--- src/rtl/mul_pkg.sv ---
// Shared types and constants for the iterative multiply sequencer.
package mul_pkg;

  localparam int MUL_WIDTH = 32;
  localparam int MUL_CNT_W = $clog2(MUL_WIDTH);

  typedef enum logic [1:0] {
    IDLE = 2'd0,
    CALC = 2'd1,
    FIX  = 2'd2,
    DONE = 2'd3
  } mul_state_t;

endpackage

--- src/rtl/mul_shift_add.sv ---
// Radix-2 shift-add datapath: accumulator, multiplicand and multiplier
// registers, advanced by one add/shift step per enabled cycle.
import mul_pkg::*;

module mul_shift_add #(
  parameter int WIDTH = MUL_WIDTH
) (
  input  logic                 clk,
  input  logic                 reset_n,
  input  logic                 load,
  input  logic                 step,
  input  logic [WIDTH-1:0]     mcand_in,
  input  logic [WIDTH-1:0]     mplier_in,
  output logic [2*WIDTH-1:0]   acc
);

  logic [2*WIDTH-1:0] mcand;
  logic [WIDTH-1:0]   mplier;

  always_ff @(posedge clk or negedge reset_n) begin
    if (!reset_n) begin
      acc    <= '0;
      mcand  <= '0;
      mplier <= '0;
    end else if (load) begin
      acc    <= '0;
      mcand  <= {{WIDTH{1'b0}}, mcand_in};
      mplier <= mplier_in;
    end else if (step) begin
      if (mplier[0]) begin
        acc <= acc + mcand;
      end
      mcand  <= mcand << 1;
      mplier <= mplier >> 1;
    end
  end

endmodule

--- src/rtl/mul_sequencer.sv ---
// Iterative multiply controller for MUL/UMULL/SMULL: sign handling, fixed
// WIDTH+2 cycle sequence, register-file write enables and N/Z candidates.
import mul_pkg::*;

module mul_sequencer #(
  parameter int WIDTH = MUL_WIDTH
) (
  input  logic             clk,
  input  logic             reset_n,
  input  logic             start,
  input  logic             mul_long,
  input  logic             is_signed,
  input  logic             abort,
  input  logic [WIDTH-1:0] op_a,
  input  logic [WIDTH-1:0] op_b,
  output logic             busy,
  output logic             done,
  output logic [WIDTH-1:0] result_lo,
  output logic [WIDTH-1:0] result_hi,
  output logic             we_lo,
  output logic             we_hi,
  output logic             flag_n,
  output logic             flag_z,
  output mul_state_t       dbg_state
);

  localparam int CNT_W = $clog2(WIDTH);

  // Handshake: start is a request taken only in IDLE (busy low); there is no
  // queueing. done is a single-cycle pulse with no backpressure, and abort
  // overrides every transition, returning the sequencer to IDLE.

  mul_state_t           state;
  logic [CNT_W-1:0]     cnt;
  logic                 long_q;
  logic                 neg_q;
  logic [2*WIDTH-1:0]   product_q;
  logic [2*WIDTH-1:0]   acc;
  logic                 sgn;
  logic [WIDTH-1:0]     mag_a;
  logic [WIDTH-1:0]     mag_b;
  logic                 load;
  logic                 step;

  assign sgn   = is_signed & mul_long;
  // Two's-complement of the most negative value yields 2^(WIDTH-1) unsigned.
  assign mag_a = (sgn && op_a[WIDTH-1]) ? -op_a : op_a;
  assign mag_b = (sgn && op_b[WIDTH-1]) ? -op_b : op_b;

  assign load = (state == IDLE) && start && !abort;
  assign step = (state == CALC) && !abort;

  mul_shift_add #(.WIDTH(WIDTH)) u_shift_add (
    .clk       (clk),
    .reset_n   (reset_n),
    .load      (load),
    .step      (step),
    .mcand_in  (mag_a),
    .mplier_in (mag_b),
    .acc       (acc)
  );

  always_ff @(posedge clk or negedge reset_n) begin
    if (!reset_n) begin
      state     <= IDLE;
      cnt       <= '0;
      long_q    <= 1'b0;
      neg_q     <= 1'b0;
      product_q <= '0;
    end else if (abort) begin
      state <= IDLE;
    end else begin
      case (state)
        IDLE: begin
          if (start) begin
            long_q <= mul_long;
            neg_q  <= sgn & (op_a[WIDTH-1] ^ op_b[WIDTH-1]);
            cnt    <= CNT_W'(WIDTH - 1);
            state  <= CALC;
          end
        end
        CALC: begin
          cnt <= cnt - 1'b1;
          if (cnt == '0) begin
            state <= FIX;
          end
        end
        FIX: begin
          product_q <= neg_q ? -acc : acc;
          state     <= DONE;
        end
        DONE: begin
          state <= IDLE;
        end
        default: begin
          state <= IDLE;
        end
      endcase
    end
  end

  assign dbg_state = state;
  assign busy      = (state != IDLE);
  assign done      = (state == DONE);
  assign we_lo     = done;
  assign we_hi     = done & long_q;
  assign result_lo = product_q[WIDTH-1:0];
  assign result_hi = product_q[2*WIDTH-1:WIDTH];

  always_comb begin
    flag_n = 1'b0;
    flag_z = 1'b0;
    if (done) begin
      if (long_q) begin
        flag_n = product_q[2*WIDTH-1];
        flag_z = (product_q == '0);
      end else begin
        flag_n = product_q[WIDTH-1];
        flag_z = (product_q[WIDTH-1:0] == '0);
      end
    end
  end

endmodule
--- config.mk ---
export PLATFORM = asap7
export DESIGN_NAME = mul_sequencer
export DESIGN_NICKNAME = d
export VERILOG_FILES = /design/src/rtl/mul_pkg.sv /design/src/rtl/mul_shift_add.sv /design/src/rtl/mul_sequencer.sv
export SDC_FILE = /design/constraint.sdc
export NUM_CORES = 1
export LEC_CHECK = 0
export ABC_AREA = 1
export ABC_CLOCK_PERIOD_IN_PS = 580
export BUFFER_PORTS_ARGS = -buffer_cell BUFx2_ASAP7_75t_R
export CAP_MARGIN = 10
export CORE_MARGIN = 1
export CORE_UTILIZATION = 45
export CORNER = TC
export DETAILED_ROUTE_END_ITERATION = 12
export HOLD_SLACK_MARGIN = 8.0
export SKIP_LAST_GASP = 1
export SLEW_MARGIN = 20
export SYNTH_ARGS = -nofsm -noshare
export SYNTH_HDL_FRONTEND = slang
export SYNTH_SLANG_ARGS = --single-unit
--- constraint.sdc ---
# times in ps, capacitances in fF
create_clock -name clk -period 580 [get_ports clk]
set_clock_uncertainty 10 [all_clocks]
set_input_delay 58 -clock clk [delete_from_list [all_inputs] [get_ports clk]]
set_output_delay 58 -clock clk [all_outputs]
set_load 2 [all_outputs]
--- asap7_excerpts/config.mk ---
# Some lines of asap7/config.mk
# A value set with ?= is a default, which the design's own settings replace.
export DONT_USE_CELLS          = *x1p*_ASAP7* *xp*_ASAP7*
export DONT_USE_CELLS          += SDF* ICG*
export PLACE_DENSITY ?= 0.60
export MIN_ROUTING_LAYER       ?= M2
export MIN_CLK_ROUTING_LAYER   ?= M4
export MAX_ROUTING_LAYER       ?= M7
--- asap7_excerpts/tech.lef ---
# Some lines of asap7/lef/asap7_tech_1x_201209.lef
LAYER M1
  TYPE ROUTING ;
  DIRECTION VERTICAL ;
  PITCH 0.036 ;
  WIDTH 0.018 ;
END M1
LAYER M2
  TYPE ROUTING ;
  DIRECTION HORIZONTAL ;
  WIDTH 0.018 ;
  PITCH 0.045 0.036 ;
END M2
LAYER M3
  TYPE ROUTING ;
  DIRECTION VERTICAL ;
  PITCH 0.036 ;
  WIDTH 0.018 ;
END M3
LAYER M4
  TYPE ROUTING ;
  DIRECTION HORIZONTAL ;
  PITCH 0.048 ;
  WIDTH 0.024 ;
END M4
LAYER M5
  TYPE ROUTING ;
  DIRECTION VERTICAL ;
  PITCH 0.048 ;
  WIDTH 0.024 ;
END M5
LAYER M6
  TYPE ROUTING ;
  DIRECTION HORIZONTAL ;
  PITCH 0.064 ;
  WIDTH 0.032 ;
END M6
LAYER M7
  TYPE ROUTING ;
  DIRECTION VERTICAL ;
  PITCH 0.064 ;
  WIDTH 0.032 ;
  TYPE ROUTING ;
  DIRECTION VERTICAL ;
END M7
# Some lines of asap7/lef/asap7sc7p5t_28_R_1x_220121a.lef
SITE asap7sc7p5t
  CLASS CORE ;
  SIZE 0.054 BY 0.270 ;
END asap7sc7p5t
--- asap7_excerpts/setRC.tcl ---
# Some lines of asap7/setRC.tcl
# Resistance in kohm and capacitance in fF, per um of wire. Final timing uses extracted values instead.
set_layer_rc -layer M2 -resistance 4.62311E-02 -capacitance 1.84542E-01
set_layer_rc -layer M3 -resistance 3.63251E-02 -capacitance 1.53955E-01
set_layer_rc -layer M4 -resistance 2.03083E-02 -capacitance 1.89434E-01
set_layer_rc -layer M5 -resistance 1.93005E-02 -capacitance 1.71593E-01
set_layer_rc -layer M6 -resistance 1.18619E-02 -capacitance 1.76146E-01
set_layer_rc -layer M7 -resistance 1.25311E-02 -capacitance 1.47030E-01
set_wire_rc -signal -resistance 3.23151E-02 -capacitance 1.73323E-01
set_wire_rc -clock -resistance 5.13971E-02 -capacitance 1.44549E-01
--- asap7_excerpts/cells.lib ---
/* An excerpt, not the whole library; the values are those that the flow read. Cells: for some kinds
   of gate, the type with the most instances after synthesis (run 1). It also covers part of the
   worst setup path after synthesis (run 1). Some of that path's arcs have their delay table, with
   only the index points near the path's slews and loads. Further tables are examples, with their
   first few index points only. Units and nominal conditions, the same in each file, are given once.
   Other cells, attributes and tables are omitted. */
/* asap7/lib/NLDM/asap7sc7p5t_AO_RVT_TT_nldm_211120.lib.gz */
library (asap7sc7p5t_AO_RVT_TT_nldm_211120) {
  delay_model : table_lookup;
  capacitive_load_unit (1,ff);
  leakage_power_unit : "1pW";
  time_unit : "1ps";
  voltage_unit : "1V";
  nom_temperature : 25;
  nom_voltage : 0.7;
  operating_conditions (PVT_0P7V_25C) {
    process : 1;
    temperature : 25;
    voltage : 0.7;
  }
  lu_table_template (delay_template_7x7_x1) {
    variable_1 : input_net_transition;
    variable_2 : total_output_net_capacitance;
  }
  cell (AO21x1_ASAP7_75t_R) {
    area : 0.08748;
    pin (Y) {
      direction : output;
      function : "(A1 * A2) + (B)";
      timing () {
        related_pin : "A1";
        timing_sense : positive_unate;
        timing_type : combinational;
        cell_fall (delay_template_7x7_x1) {
          index_1 ("20, 40");
          index_2 ("0.72, 1.44, 2.88");
          values ( \
            "24.4273, 27.4572, 32.7291", \
            "29.9196, 33.0527, 38.3962" \
          );
        }
      }
    }
    pin (A1) {
      direction : input;
      capacitance : 0.556025;
      rise_capacitance : 0.556025;
      fall_capacitance : 0.547479;
    }
    pin (A2) {
      direction : input;
      capacitance : 0.57002;
      rise_capacitance : 0.57002;
      fall_capacitance : 0.56961;
    }
    pin (B) {
      direction : input;
      capacitance : 0.570737;
      rise_capacitance : 0.56451;
      fall_capacitance : 0.570737;
    }
  }
}
/* asap7/lib/NLDM/asap7sc7p5t_INVBUF_RVT_TT_nldm_220122.lib.gz */
library (asap7sc7p5t_INVBUF_RVT_TT_nldm_211120) {
  cell (INVx1_ASAP7_75t_R) {
    area : 0.04374;
    leakage_power () {
      value : 51.1588;
    }
    pin (Y) {
      direction : output;
      function : "!A";
    }
    pin (A) {
      direction : input;
      capacitance : 0.619928;
      rise_capacitance : 0.619928;
      fall_capacitance : 0.619647;
    }
  }
}
/* asap7/lib/NLDM/asap7sc7p5t_OA_RVT_TT_nldm_211120.lib.gz */
library (asap7sc7p5t_OA_RVT_TT_nldm_211120) {
  lu_table_template (delay_template_7x7_x1) {
    variable_1 : input_net_transition;
    variable_2 : total_output_net_capacitance;
  }
  cell (OAI21x1_ASAP7_75t_R) {
    area : 0.11664;
    leakage_power () {
      value : 140.085;
    }
    pin (Y) {
      direction : output;
      function : "(!A1 * !A2) + (!B)";
      timing () {
        related_pin : "A2";
        timing_sense : negative_unate;
        timing_type : combinational;
        cell_fall (delay_template_7x7_x1) {
          index_1 ("20, 40, 80");
          index_2 ("0.72, 1.44, 2.88");
          values ( \
            "11.1191, 13.4981, 17.8524", \
            "14.0621, 16.9359, 21.9755", \
            "17.9028, 21.7487, 28.0838" \
          );
        }
      }
    }
    pin (A1) {
      direction : input;
      capacitance : 1.1124;
      rise_capacitance : 1.1124;
      fall_capacitance : 1.09705;
    }
    pin (A2) {
      direction : input;
      capacitance : 0.952497;
      rise_capacitance : 0.952497;
      fall_capacitance : 0.952422;
    }
    pin (B) {
      direction : input;
      capacitance : 1.25069;
      rise_capacitance : 1.24855;
      fall_capacitance : 1.25069;
    }
  }
}
/* asap7/lib/NLDM/asap7sc7p5t_SEQ_RVT_TT_nldm_220123.lib */
library (asap7sc7p5t_SEQ_RVT_TT_nldm_220123) {
  lu_table_template (delay_template_7x7) {
    variable_1 : input_net_transition;
    variable_2 : total_output_net_capacitance;
  }
  power_lut_template (passive_power_template_7x1) {
    variable_1 : input_transition_time;
  }
  cell (DFFASRHQNx1_ASAP7_75t_R) {
    area : 0.37908;
    leakage_power () {
      value : 288.555;
    }
    pin (QN) {
      direction : output;
      function : "IQN";
      timing () {
        related_pin : "CLK";
        timing_sense : non_unate;
        timing_type : rising_edge;
        cell_rise (delay_template_7x7) {
          index_1 ("5, 10");
          index_2 ("2.88, 5.76");
          values ( \
            "65.0016, 79.1087", \
            "66.7304, 80.8384" \
          );
        }
      }
    }
    pin (CLK) {
      direction : input;
      capacitance : 0.462899;
      rise_capacitance : 0.462899;
      fall_capacitance : 0.461096;
      internal_power () {
        when : "(!D * !RESETN * !SETN * !QN)";
        rise_power (passive_power_template_7x1) {
          index_1 ("5, 10");
          values ( \
            "0.267014, 0.264108" \
          );
        }
      }
    }
    pin (D) {
      direction : input;
      capacitance : 0.561679;
      rise_capacitance : 0.561679;
      fall_capacitance : 0.558755;
    }
    pin (RESETN) {
      direction : input;
      capacitance : 0.73979;
      rise_capacitance : 0.73979;
      fall_capacitance : 0.737324;
    }
    pin (SETN) {
      direction : input;
      capacitance : 1.07945;
      rise_capacitance : 1.07724;
      fall_capacitance : 1.07945;
    }
    ff (IQN,IQNN) {
      clear : "!SETN";
      clocked_on : "CLK";
      next_state : "!D";
      preset : "!RESETN";
    }
  }
}
/* asap7/lib/NLDM/asap7sc7p5t_SIMPLE_RVT_TT_nldm_211120.lib.gz */
library (asap7sc7p5t_SIMPLE_RVT_TT_nldm_211120) {
  lu_table_template (delay_template_7x7_x1) {
    variable_1 : input_net_transition;
    variable_2 : total_output_net_capacitance;
  }
  cell (AND2x2_ASAP7_75t_R) {
    area : 0.08748;
    pin (Y) {
      direction : output;
      function : "(A * B)";
      timing () {
        related_pin : "B";
        timing_sense : positive_unate;
        timing_type : combinational;
        cell_fall (delay_template_7x7_x1) {
          index_1 ("5, 10, 20");
          index_2 ("1.44, 2.88");
          values ( \
            "19.0076, 22.1021", \
            "20.6979, 23.8095", \
            "24.3725, 27.4639" \
          );
        }
      }
    }
    pin (A) {
      direction : input;
      capacitance : 0.483326;
      rise_capacitance : 0.483326;
      fall_capacitance : 0.470103;
    }
    pin (B) {
      direction : input;
      capacitance : 0.526322;
      rise_capacitance : 0.526025;
      fall_capacitance : 0.526322;
    }
  }
  cell (NOR2x1_ASAP7_75t_R) {
    area : 0.08748;
    leakage_power () {
      value : 82.0628;
    }
    pin (Y) {
      direction : output;
      function : "(!A * !B)";
      timing () {
        related_pin : "B";
        timing_sense : negative_unate;
        timing_type : combinational;
        cell_fall (delay_template_7x7_x1) {
          index_1 ("40, 80");
          index_2 ("1.44, 2.88");
          values ( \
            "19.5744, 26.2043", \
            "25.9605, 35.1044" \
          );
        }
      }
    }
    pin (A) {
      direction : input;
      capacitance : 1.00136;
      rise_capacitance : 0.963743;
      fall_capacitance : 1.00136;
    }
    pin (B) {
      direction : input;
      capacitance : 1.01718;
      rise_capacitance : 1.01718;
      fall_capacitance : 1.01471;
    }
  }
}
Use of the excerpt's cells after synthesis (run 1)
{ "synth_cells_by_type": {"columns": ["cell", "count", "area_um2"], "rows": [
  ["INVx1", 395, 17.277],
  ["NOR2x1", 247, 21.608],
  ["OAI21x1", 241, 28.110],
  ["DFFASRHQNx1", 233, 88.326],
  ["AO21x1", 218, 19.071],
  ["AND2x2", 145, 12.685],
  ["types not in the excerpt (41)", 1079, 122.822],
  ["total", 2558, 309.898]
]} }

Cell delays on the worst setup path before layout (run 1)
No wires, ideal clock.
{ "synth_path_start": {"path_kind": "register to register", "launch_clock_arrival_ps": 0.0} }
{ "synth_path_arcs": {"columns": ["cell", "arc", "edges", "input_transition_ps", "fanout", "load_cap_fF", "arc_delay_ps", "t_out_ps"], "rows": [
  ["DFFASRHQNx1", "CLK to QN", "rise to rise", 0.0, 5, 4.30, 70.2, 70.2],
  ["NOR2x1", "B to Y", "rise to fall", 51.1, 2, 2.63, 27.4, 97.6],
  ["FAx1", "CI to CON", "fall to rise", 29.5, 2, 1.94, 36.1, 133.7],
  ["NOR2x1", "A to Y", "rise to fall", 55.6, 3, 2.37, 29.4, 163.1],
  ["AO21x1", "A1 to Y", "fall to fall", 31.2, 3, 2.87, 35.9, 198.9],
  ["NAND2x1", "B to Y", "fall to rise", 23.9, 1, 1.10, 16.1, 215.1],
  ["AOI21x1", "A1 to Y", "rise to fall", 19.9, 4, 4.56, 23.9, 239.0],
  ["AOI21x1", "A2 to Y", "fall to rise", 34.3, 4, 3.54, 29.0, 268.1],
  ["OAI21x1", "A2 to Y", "rise to fall", 40.0, 2, 1.48, 17.1, 285.1],
  ["AND2x2", "B to Y", "fall to fall", 19.4, 1, 1.21, 23.6, 308.8],
  ["OAI22x1", "A2 to Y", "fall to rise", 9.3, 1, 0.56, 10.8, 319.6]
]} }
{ "synth_capture": {"arrival_time_ps": 319.6, "t_required_ps": 543.2, "path_slack_ps": 223.6} }

==> results of run 1 <==
==> layout by cell type, fill, tap and decap left out, types with 4 or more instances in the layout <==
master / instances
XNOR2x2: 35
INVx2: 29
OAI21x1: 241
NOR2x2: 16
AND4x1: 13
BUFx8: 7
OA21x2: 82
BUFx16f: 14
INVx3: 4
OAI22x1: 59
BUFx3: 8
TIEHIx1: 233
OR3x1: 24
INVx1: 394
BUFx2: 204
XOR2x2: 126
AO21x1: 218
AOI21x1: 166
NAND2x1: 198
AO32x1: 13
XNOR2x1: 5
OR2x2: 25
NAND2x2: 15
AO22x1: 8
AND3x1: 76
OR4x1: 11
BUFx6f: 7
OR5x1: 5
NOR2x1: 247
NOR3x1: 18
DFFASRHQNx1: 233
NAND3x1: 20
AND2x2: 145
AND5x1: 8
==> cells in the mapped netlist, drive strengths merged, types with 13 or more instances <==
cell type and count:
INV 426, NOR2 263, OAI21 241, DFFASRHQN 233
AO21 220, NAND2 213, AOI21 166, AND2 148
XOR2 127, BUF 105, OA21 82, AND3 78
OAI22 59, XNOR2 40, OR2 26, OR3 24
NAND3 22, NOR3 20, AND4 13, AO32 13
==> stage by stage <==
stage / std cells / worst slack [ps] / util / hold slack [ps]
after global placement: 3083 / 83.4 / 0.487 / 47.7
final: 3178 / 79.7 / 0.506 / 13.0
after floorplan: 2790 / 224 / - / 26.8
after detailed placement: 3083 / 80.8 / 0.487 / 47.6
after global routing: 3178 / 59.2 / 0.506 / 7.79
after CTS: 3174 / 74.9 / 0.504 / 8.04
==> power by group through the flow <==
stage                     Combinational, mW  Sequential, mW  Clock (mW)
after floorplan                        1.91           0.848           0
after global placement                 2.07           0.950           0
after detailed placement               2.09           0.954           0
after CTS                              2.10           0.945       0.410
after global routing                   2.21           0.964       0.424
final                                  2.11           0.949       0.404
==> what timing repair did <==
item | CTS | global route
hold endpoints to repair | 136 | 1
setup buffers | 0 | 0
hold buffers | 63 | 1
==> routing by layer <==
| layer | vias to the layer above | track usage | wire length [µm] |
|---|---|---|---|
| M7 | - | 0 | 0 |
| M6 | 0 | 0 | 0 |
| M5 | 0 | 0.0161 | 151 |
| M4 | 106 | 0.0192 | 567 |
| M3 | 1052 | 0.214 | 3460 |
| M2 | 12700 | 0.288 | 3180 |
| M1 | 8766 | - | - |
==> path summary, 6_finish.rpt <==
check | start | endpoint | slack (ps) | cells past startpoint
min in group asynchronous | reset_n | product_q[51] | 21 | 5
hold reg to reg | u_shift_add.mplier[18] | u_shift_add.mplier[18] | 48 | 1
hold / removal | op_a[0] | u_shift_add.mcand[0] | 13 | 4
setup reg to reg | dbg_state[1] | u_shift_add.acc[26] | 80 | 10
max in group asynchronous | reset_n | product_q[15] | 427 | 6
setup / recovery | dbg_state[1] | u_shift_add.acc[26] | 80 | 10
==> cells by family after synthesis <==
group	count (synthesis)	synth area share
compound gates	792	0.280
xor+xnor	167	0.0867
fa+ha+maj	3	0.00151
buf+inv	531	0.0910
flops	233	0.285
other cells	1	0.000141
simple gates	831	0.256
==> layout make-up <==
type / count / share of cell area
Tie cell: 233 / 0.0297
Timing Repair Buffer: 224 / 0.0536
Multi-Input combinational cell: 1793 / 0.563
Tap cell: 241 / 0.0205
Clock inverter: 6 / 0.00310
Clock buffer: 22 / 0.0169
Inverter: 426 / 0.0558
Sequential cell: 233 / 0.257
==> critical path, delay by kind of cell (launching register included) <==
family,cells,cell delay (ps)
simple gates,5,206
buf+inv,3,113
compound gates,2,54
flops,1,80
==> sequential cells by signal (all words and copies together), names as in the netlist <==
name                flops
cnt                     5
dbg_state               2
long_q                  1
neg_q                   1
product_q              64
u_shift_add.acc        64
u_shift_add.mcand      64
u_shift_add.mplier     32
==> run metrics, run 1 <==
Multi-input gate area=193 µm²; port bufs=141; status=complete, no violations; Yosys reg bits=233; final slew viol count=0; Final Instance Area=343 µm²; Max Buffers Root-to-Sink=3; Max transition margin=0.142; DR vias/cell=7.13; critical path type=flop to flop; fin crit share=0.863; Clk pin slew, worst setup/hold paths=16 ps; most frequent CP cell=INVx2; Tot GR Track Use=0.110; clock sinks=233; critical path arrival=552 ps; worst slew pin tran=275 ps; Starting DRT DRC Count=375; filler instances=3,788; crit start category=flop; critical path endpoint category=flop; clock network latency to the later pin of the worst-skew pair=89 ps; Avg WL per Cell=2.31 µm; Die Wd=28.2 µm; Max-Cap Viols=0; total number of vias=22,700; IO Count=142; final hold vios=0; Sum Neg Setup Slack=0 ps; top_reg_cell synth=DFFASRHQNx1; worst-path cell with the longest stage delay=DFFASRHQNx1; htree depth=1; DRT Wirelength=7350 µm; post-route ant nets=0; Max stage delay on crit path=80 ps; area delta synth->final=10.8%; vias in the first global route=20,700; Synth top area share=0.285; top cell type by total area after synthesis=DFFASRHQNx1; Sequential Power Share=0.274; Nets=2,998; die area=798 µm²; Final min period=500 ps; sw frac=0.473; layout cell share with drive strength beyond 1=0.253; fmax=2.00 GHz; Row Count=96; sequential element share of the synthesized area=0.285; power share of the clock group=0.117; DR pass1 iterations=4; Remaining DRCs=0; post-synthesis async set-or-reset flop share=1.00; CP max FO=32; GP Congestion=0.624; Total Power=3.47 mW; worst hold path class=input pin to flop; gr ovfl total=0; CP required=632 ps; Avg Inst Size Synth=0.121 µm²; Static Leak=263 nW; final setup vio count=0; n_diodes=0; Peak VDD IR=4.87 mV; Comb pwr share=0.610; first-pass GRT wire length=11,300 µm; pwr/cell area=10,100 mW/mm²; sw power=1.64 mW; Initial Utilization=0.457; Core Area=679 µm²; Seq. cell area=88.3 µm²; RSZ-0062 raised after global routing=no; area of placed instances=330 µm²; Syn. warnings=1; clk root buf=BUFx8; synthesized instance count=2,558; pin count of the biggest net entering global routing=111; Die H=28.2 µm; worst path cell trace=INVx2 -> NOR2x1 -> NAND2x1 -> NAND2x1 -> INVx2 -> NOR2x2 -> AND2x4 -> INVx2 -> AO21x1 -> OAI22x1; HPWL Detailed=5940 µm; top cells by area, synth=DFFASRHQNx1 29%, OAI21x1 9.1%, NOR2x1 7.0%; TritonCTS clock tree=built; P_int=1.83 mW; cts bufs inserted=16; Synth Cell Area=310 µm²; post-synth cell types=47
Note: power is estimated with default switching activity, not from simulation.
==> run 2: changes to the inputs <==
--- a/config.mk
+++ b/config.mk
@@ -7,12 +7,12 @@
 export LEC_CHECK = 0
 export ABC_AREA = 1
 export ABC_CLOCK_PERIOD_IN_PS = 580
-export BUFFER_PORTS_ARGS = -buffer_cell BUFx2_ASAP7_75t_R
 export CAP_MARGIN = 10
 export CORE_MARGIN = 1
 export CORE_UTILIZATION = 45
 export CORNER = TC
 export DETAILED_ROUTE_END_ITERATION = 12
+export DONT_BUFFER_PORTS = 1
 export HOLD_SLACK_MARGIN = 8.0
 export SKIP_LAST_GASP = 1
 export SLEW_MARGIN = 20
==> run metrics, run 2 (synthesis results as in run 1) <==
status=complete, no violations (unchanged); worst hold path class=input pin to flop (unchanged); n_diodes=0 (unchanged); Max-Cap Viols=0 (unchanged); post-CTS setup buffers=0 (unchanged); HPWL Detailed=5830 µm (was 5940 µm); DR pass1 iterations=4 (unchanged); port bufs=0 (was 141); Max Buffers Root-to-Sink=3 (unchanged); pwr/cell area=10,000 mW/mm² (was 10,100 mW/mm²); clock sinks=233 (unchanged); Max transition margin=0.142 (about the same); critical path arrival=520 ps (was 552 ps); R2R Setup Slk=107 ps (was 80 ps); Row Count=96 (unchanged); Remaining DRCs=0 (unchanged); Die H=28.2 µm (unchanged); crit start category=flop (unchanged); filler instances=3,747 (was 3,788); DR vias/cell=7.24 (was 7.13); Tot GR Track Use=0.111 (was 0.110); htree depth=1 (unchanged); clock network latency to the later pin of the worst-skew pair=87 ps (was 89 ps); Initial Utilization=0.457 (unchanged); post_cts resized=0; TritonCTS clock tree=built (unchanged); RSZ-0062 raised after global routing=no (unchanged); Final min period=473 ps (was 500 ps); pin count of the biggest net entering global routing=201 (was 111); biggest regs=product_q: 64 flops, u_shift_add.acc: 64 flops, u_shift_add.mcand: 64 flops (unchanged); post-route ant nets=0 (unchanged); Avg WL per Cell=2.36 µm (was 2.31 µm); cts bufs inserted=16 (unchanged); Peak VDD IR=4.17 mV (was 4.87 mV); final setup vio count=0 (unchanged); final slew viol count=0 (unchanged); GP Congestion=0.640 (was 0.624); IO Count=142 (unchanged); Sum Neg Setup Slack=0 ps (unchanged); CP max FO=28 (was 32); DRT Wirelength=7390 µm (was 7350 µm); final hold vios=0 (unchanged); layout cell share with drive strength beyond 1=0.243 (was 0.253); DP Cell Count=2,940 (was 3,083); total number of vias=22,700 (about the same); Nets=2,958 (was 2,998); fmax=2.11 GHz (was 2.00 GHz); vias in the first global route=20,700 (about the same); most common cell after layout, fill and taps aside=INVx1 (unchanged); cts hold-fix bufs=161 (was 63); critical path endpoint category=flop (unchanged); Static Leak=263 nW (about the same); CP required=627 ps (was 632 ps); area delta synth->final=10.2% (was 10.8%); worst slew pin tran=275 ps (about the same); clk root buf=BUFx8 (unchanged); Core Area=679 µm² (unchanged); Starting DRT DRC Count=373 (was 375); first-pass GRT wire length=11,300 µm (about the same); fin crit share=0.816 (was 0.863); Die Wd=28.2 µm (unchanged); Non-Filler Instances=3,138 (was 3,178); highest-count cells in the layout ignoring fill and taps=394 x INVx1, 247 x NOR2x1, 241 x OAI21x1, 233 x DFFASRHQNx1, 233 x TIEHIx1 (unchanged); critical path type=flop to flop (unchanged); Clk pin slew, worst setup/hold paths=15 ps (was 16 ps); gr ovfl total=0 (unchanged); die area=798 µm² (unchanged)
## run 2: changes by cell type in the layout (fill, tap and decap cells not counted), sizes merged
cell / previous run / this run
BUF: 246 / 207
CKINVDC: 2 / 1
## run 2: critical path, stage by stage (launching register included)
cell,delay (ps)
DFFASRHQNx1,85
NAND2x2,23
OR3x1,58
NAND2x1,38
INVx3,16
NOR2x2,17
AND2x4,49
INVx2,74
AO21x1,41
OAI22x1,12
## run 2: path summary, 6_finish.rpt
path                                         from                     end  cells past startpoint
setup reg to reg                     dbg_state[0]     u_shift_add.acc[28]                      9
min in group asynchronous                 reset_n  u_shift_add.mplier[11]                      4
hold reg to reg            u_shift_add.mplier[16]  u_shift_add.mplier[16]                      1
max in group asynchronous                 reset_n            product_q[9]                      6
setup / recovery                     dbg_state[0]     u_shift_add.acc[28]                      9
hold / removal                           mul_long                  long_q                      3
## run 2: layout make-up
| type | count | area, µm² | area share |
|---|---|---|---|
| Inverter | 426 | 19.2 | 0.0561 |
| Multi-Input combinational cell | 1793 | 193 | 0.566 |
| Sequential cell | 233 | 88.3 | 0.259 |
| Tie cell | 233 | 10.2 | 0.0299 |
| Timing Repair Buffer | 184 | 16.7 | 0.0489 |
| Tap cell | 241 | 7.03 | 0.0206 |
| Clock inverter | 5 | 0.656 | 0.00192 |
| Clock buffer | 23 | 6.02 | 0.0176 |
## run 2: power breakdown
| group | switching [mW] | internal (mW) | leakage (nW) | total, mW |
|---|---|---|---|---|
| clock | 0.182 | 0.221 | 9.80 | 0.403 |
| sequential | 0.264 | 0.681 | 37.5 | 0.945 |
| combinational | 1.17 | 0.908 | 216 | 2.08 |
## run 2: metal layers
metal,share of wire,vias up,wire length [µm],global-route usage
M7,0,-,0,0
M6,0,0,0,0
M5,0.018,0,133,0.0140
M4,0.091,116,673,0.0241
M3,0.48,1119,3540,0.222
M2,0.41,12800,3050,0.278
M1,-,8684,-,-
## run 2: metrics by stage
stage | cell area, µm² | total power [mW] | hold slack (ps) | utilization | setup WS [ps]
global route | 341 | 3.56 | 9.42 | 0.503 | 92.8
detailed placement | 320 | 2.96 | 30.5 | 0.471 | 122
global placement | 320 | 2.94 | 29.2 | 0.471 | 134
floorplan | 320 | 2.76 | 26.8 | - | 224
finish | 341 | 3.43 | 13.6 | 0.503 | 107
CTS | 338 | 3.41 | 8.76 | 0.499 | 109
==> run 3: changes to the inputs <==
--- a/config.mk
+++ b/config.mk
@@ -6,7 +6,7 @@
 export NUM_CORES = 1
 export LEC_CHECK = 0
 export ABC_AREA = 1
-export ABC_CLOCK_PERIOD_IN_PS = 580
+export ABC_CLOCK_PERIOD_IN_PS = 440
 export CAP_MARGIN = 10
 export CORE_MARGIN = 1
 export CORE_UTILIZATION = 45
==> constraint.sdc (replaced) <==
# times in ps, capacitances in fF
create_clock -name clk -period 440 [get_ports clk]
set_clock_uncertainty 10 [all_clocks]
set_input_delay 44 -clock clk [delete_from_list [all_inputs] [get_ports clk]]
set_output_delay 44 -clock clk [all_outputs]
set_load 2 [all_outputs]
==> run metrics, run 3 (synthesis results as in run 1) <==
status=complete, no violations (unchanged); htree depth=1 (unchanged); Final min period=438 ps (was 473 ps); worst hold path class=input pin to flop (unchanged); Non-Filler Instances=3,224 (was 3,138); Worst R2R End=u_shift_add.mplier[14] (was u_shift_add.acc[28]); Clk pin slew, worst setup/hold paths=17 ps (was 15 ps); post-route ant nets=0 (unchanged); pin count of the biggest net entering global routing=201 (unchanged); n_diodes=0 (unchanged); critical path arrival=504 ps (was 520 ps); most common cell after layout, fill and taps aside=INVx1 (unchanged); DRT Wirelength=7510 µm (was 7390 µm); IO Count=142 (unchanged); highest-count cells in the layout ignoring fill and taps=394 x INVx1, 247 x NOR2x1, 241 x OAI21x1, 233 x DFFASRHQNx1, 233 x TIEHIx1 (unchanged); final hold vios=0 (unchanged); CP endpoint=u_shift_add.mplier[14] (was u_shift_add.acc[28]); CP startpoint=dbg_state[0] (unchanged); cts bufs inserted=16 (unchanged); DP Cell Count=2,984 (was 2,940); Starting DRT DRC Count=431 (was 373); CP max FO=67 (was 28); biggest regs=product_q: 64 flops, u_shift_add.acc: 64 flops, u_shift_add.mcand: 64 flops (unchanged); HPWL Detailed=5980 µm (was 5830 µm); Max transition margin=0.201 (was 0.142); Peak VDD IR=4.95 mV (was 4.17 mV); critical path endpoint category=flop (unchanged); Die H=28.2 µm (unchanged); final core utilization=0.511 (was 0.503); clock sinks=233 (unchanged); RSZ-0062 raised after global routing=no (unchanged); Core Area=679 µm² (unchanged); Die Wd=28.2 µm (unchanged); clock network latency to the later pin of the worst-skew pair=88 ps (was 87 ps); DR pass1 iterations=4 (unchanged); Worst R2R Start=dbg_state[0] (unchanged); worst slew pin tran=256 ps (was 275 ps); Nets=3,045 (was 2,958); first-pass GRT wire length=11,400 µm (was 11,300 µm); final slew viol count=0 (unchanged); layout cell share with drive strength beyond 1=0.265 (was 0.243); Static Leak=270 nW (was 263 nW); Row Count=96 (unchanged); depth of the worst register-to-register path=9 (unchanged); Sum Neg Setup Slack=0 ps (unchanged); DR vias/cell=7.21 (was 7.24); Initial Utilization=0.457 (unchanged); R2R Setup Slk=2 ps (was 107 ps); total number of vias=23,200 (was 22,700); CP required=506 ps (was 627 ps); Remaining DRCs=0 (unchanged); final setup vio count=0 (unchanged); TritonCTS clock tree=built (unchanged); port bufs=0 (unchanged); gr ovfl total=0 (unchanged); fin crit share=0.995 (was 0.816); crit start category=flop (unchanged); Tot GR Track Use=0.111 (about the same); vias in the first global route=20,600 (was 20,700); GP Congestion=0.670 (was 0.640); clk root buf=BUFx8 (unchanged); pwr/cell area=13,200 mW/mm² (was 10,000 mW/mm²); Max-Cap Viols=0 (unchanged); fmax=2.28 GHz (was 2.11 GHz); area delta synth->final=12.0% (was 10.2%); worst hold slack=12.8 ps (was 13.6 ps); Max Buffers Root-to-Sink=3 (unchanged); Avg WL per Cell=2.33 µm (was 2.36 µm); critical path type=flop to flop (unchanged); die area=798 µm² (unchanged)
## run 3: cell count changes in the layout (fill, tap and decap cells not counted)
cell / delta
INVx3: -3
CKINVDCx6p67: +1
BUFx8: -3
BUFx10: -1
INVx6: +1
BUFx3: +42
OR3x1: -1
OR3x2: +1
INVx4: +2
BUFx24: -3
BUFx2: +50
## run 3: final cells by class
type | count | area [µm²]
clock inverter | 6 | 1.08
sequential | 233 | 88.3
clock buffer | 21 | 5.44
inverter | 426 | 19.2
fill | 3748 | 332
multi-input combinational | 1793 | 193
timing repair buffer | 271 | 22.6
tap | 241 | 7.03
tie | 233 | 10.2
## run 3: worst max-delay path, stage by stage (launching register included)
cell and delay (ps):
DFFASRHQNx1 85, NAND2x2 22, OR3x2 53, BUFx6f 36, BUFx24 53, AOI21x1 26, OA21x2 25, BUFx2 18
OAI22x1 11, BUFx2 29
## run 3: repair_timing
item | 4_1_cts | 5_1_grt
endpoints found under the hold margin | 301 | 1
hold buffers | 209 | 1
setup buffers | 0 | 0
endpoints found under the setup margin | 0 | 4
gates resized for setup | 0 | 1
## run 3: per-stage QoR
stage	worst slack, ps	area (µm²)	power (mW)
2_1_floorplan	83.6	320	3.64
3_3_place_gp	51.7	324	3.94
3_5_place_dp	43.1	324	3.96
4_1_cts	13.5	346	4.55
5_1_grt	7.05	347	4.73
6_report	2.31	347	4.57
## run 3: power breakdown
part / internal (mW) / leakage [nW] / switching (mW)
Sequential: 0.897 / 37.5 / 0.298
Combinational: 1.24 / 223 / 1.62
Clock: 0.267 / 9.22 / 0.248
## run 3: layer usage
layer	GRT usage	routed length [µm]
M5	0.0143	136
M7	0	0
M6	0	0
M3	0.217	3530
M4	0.0205	675
M2	0.291	3160
## run 3: how the worst min path moves through the flow
stage                        start                     end  slack (ps)  cells past startpoint
final                      op_a[9]   u_shift_add.mcand[10]          13                      4
after global routing      op_a[21]   u_shift_add.mcand[21]          10                      6
after CTS                    abort            dbg_state[1]           8                      5
after detailed placement   reset_n  u_shift_add.mplier[20]          15                      0
after global placement     reset_n  u_shift_add.mplier[21]          16                      0
after floorplan            reset_n                  cnt[0]          13                      0
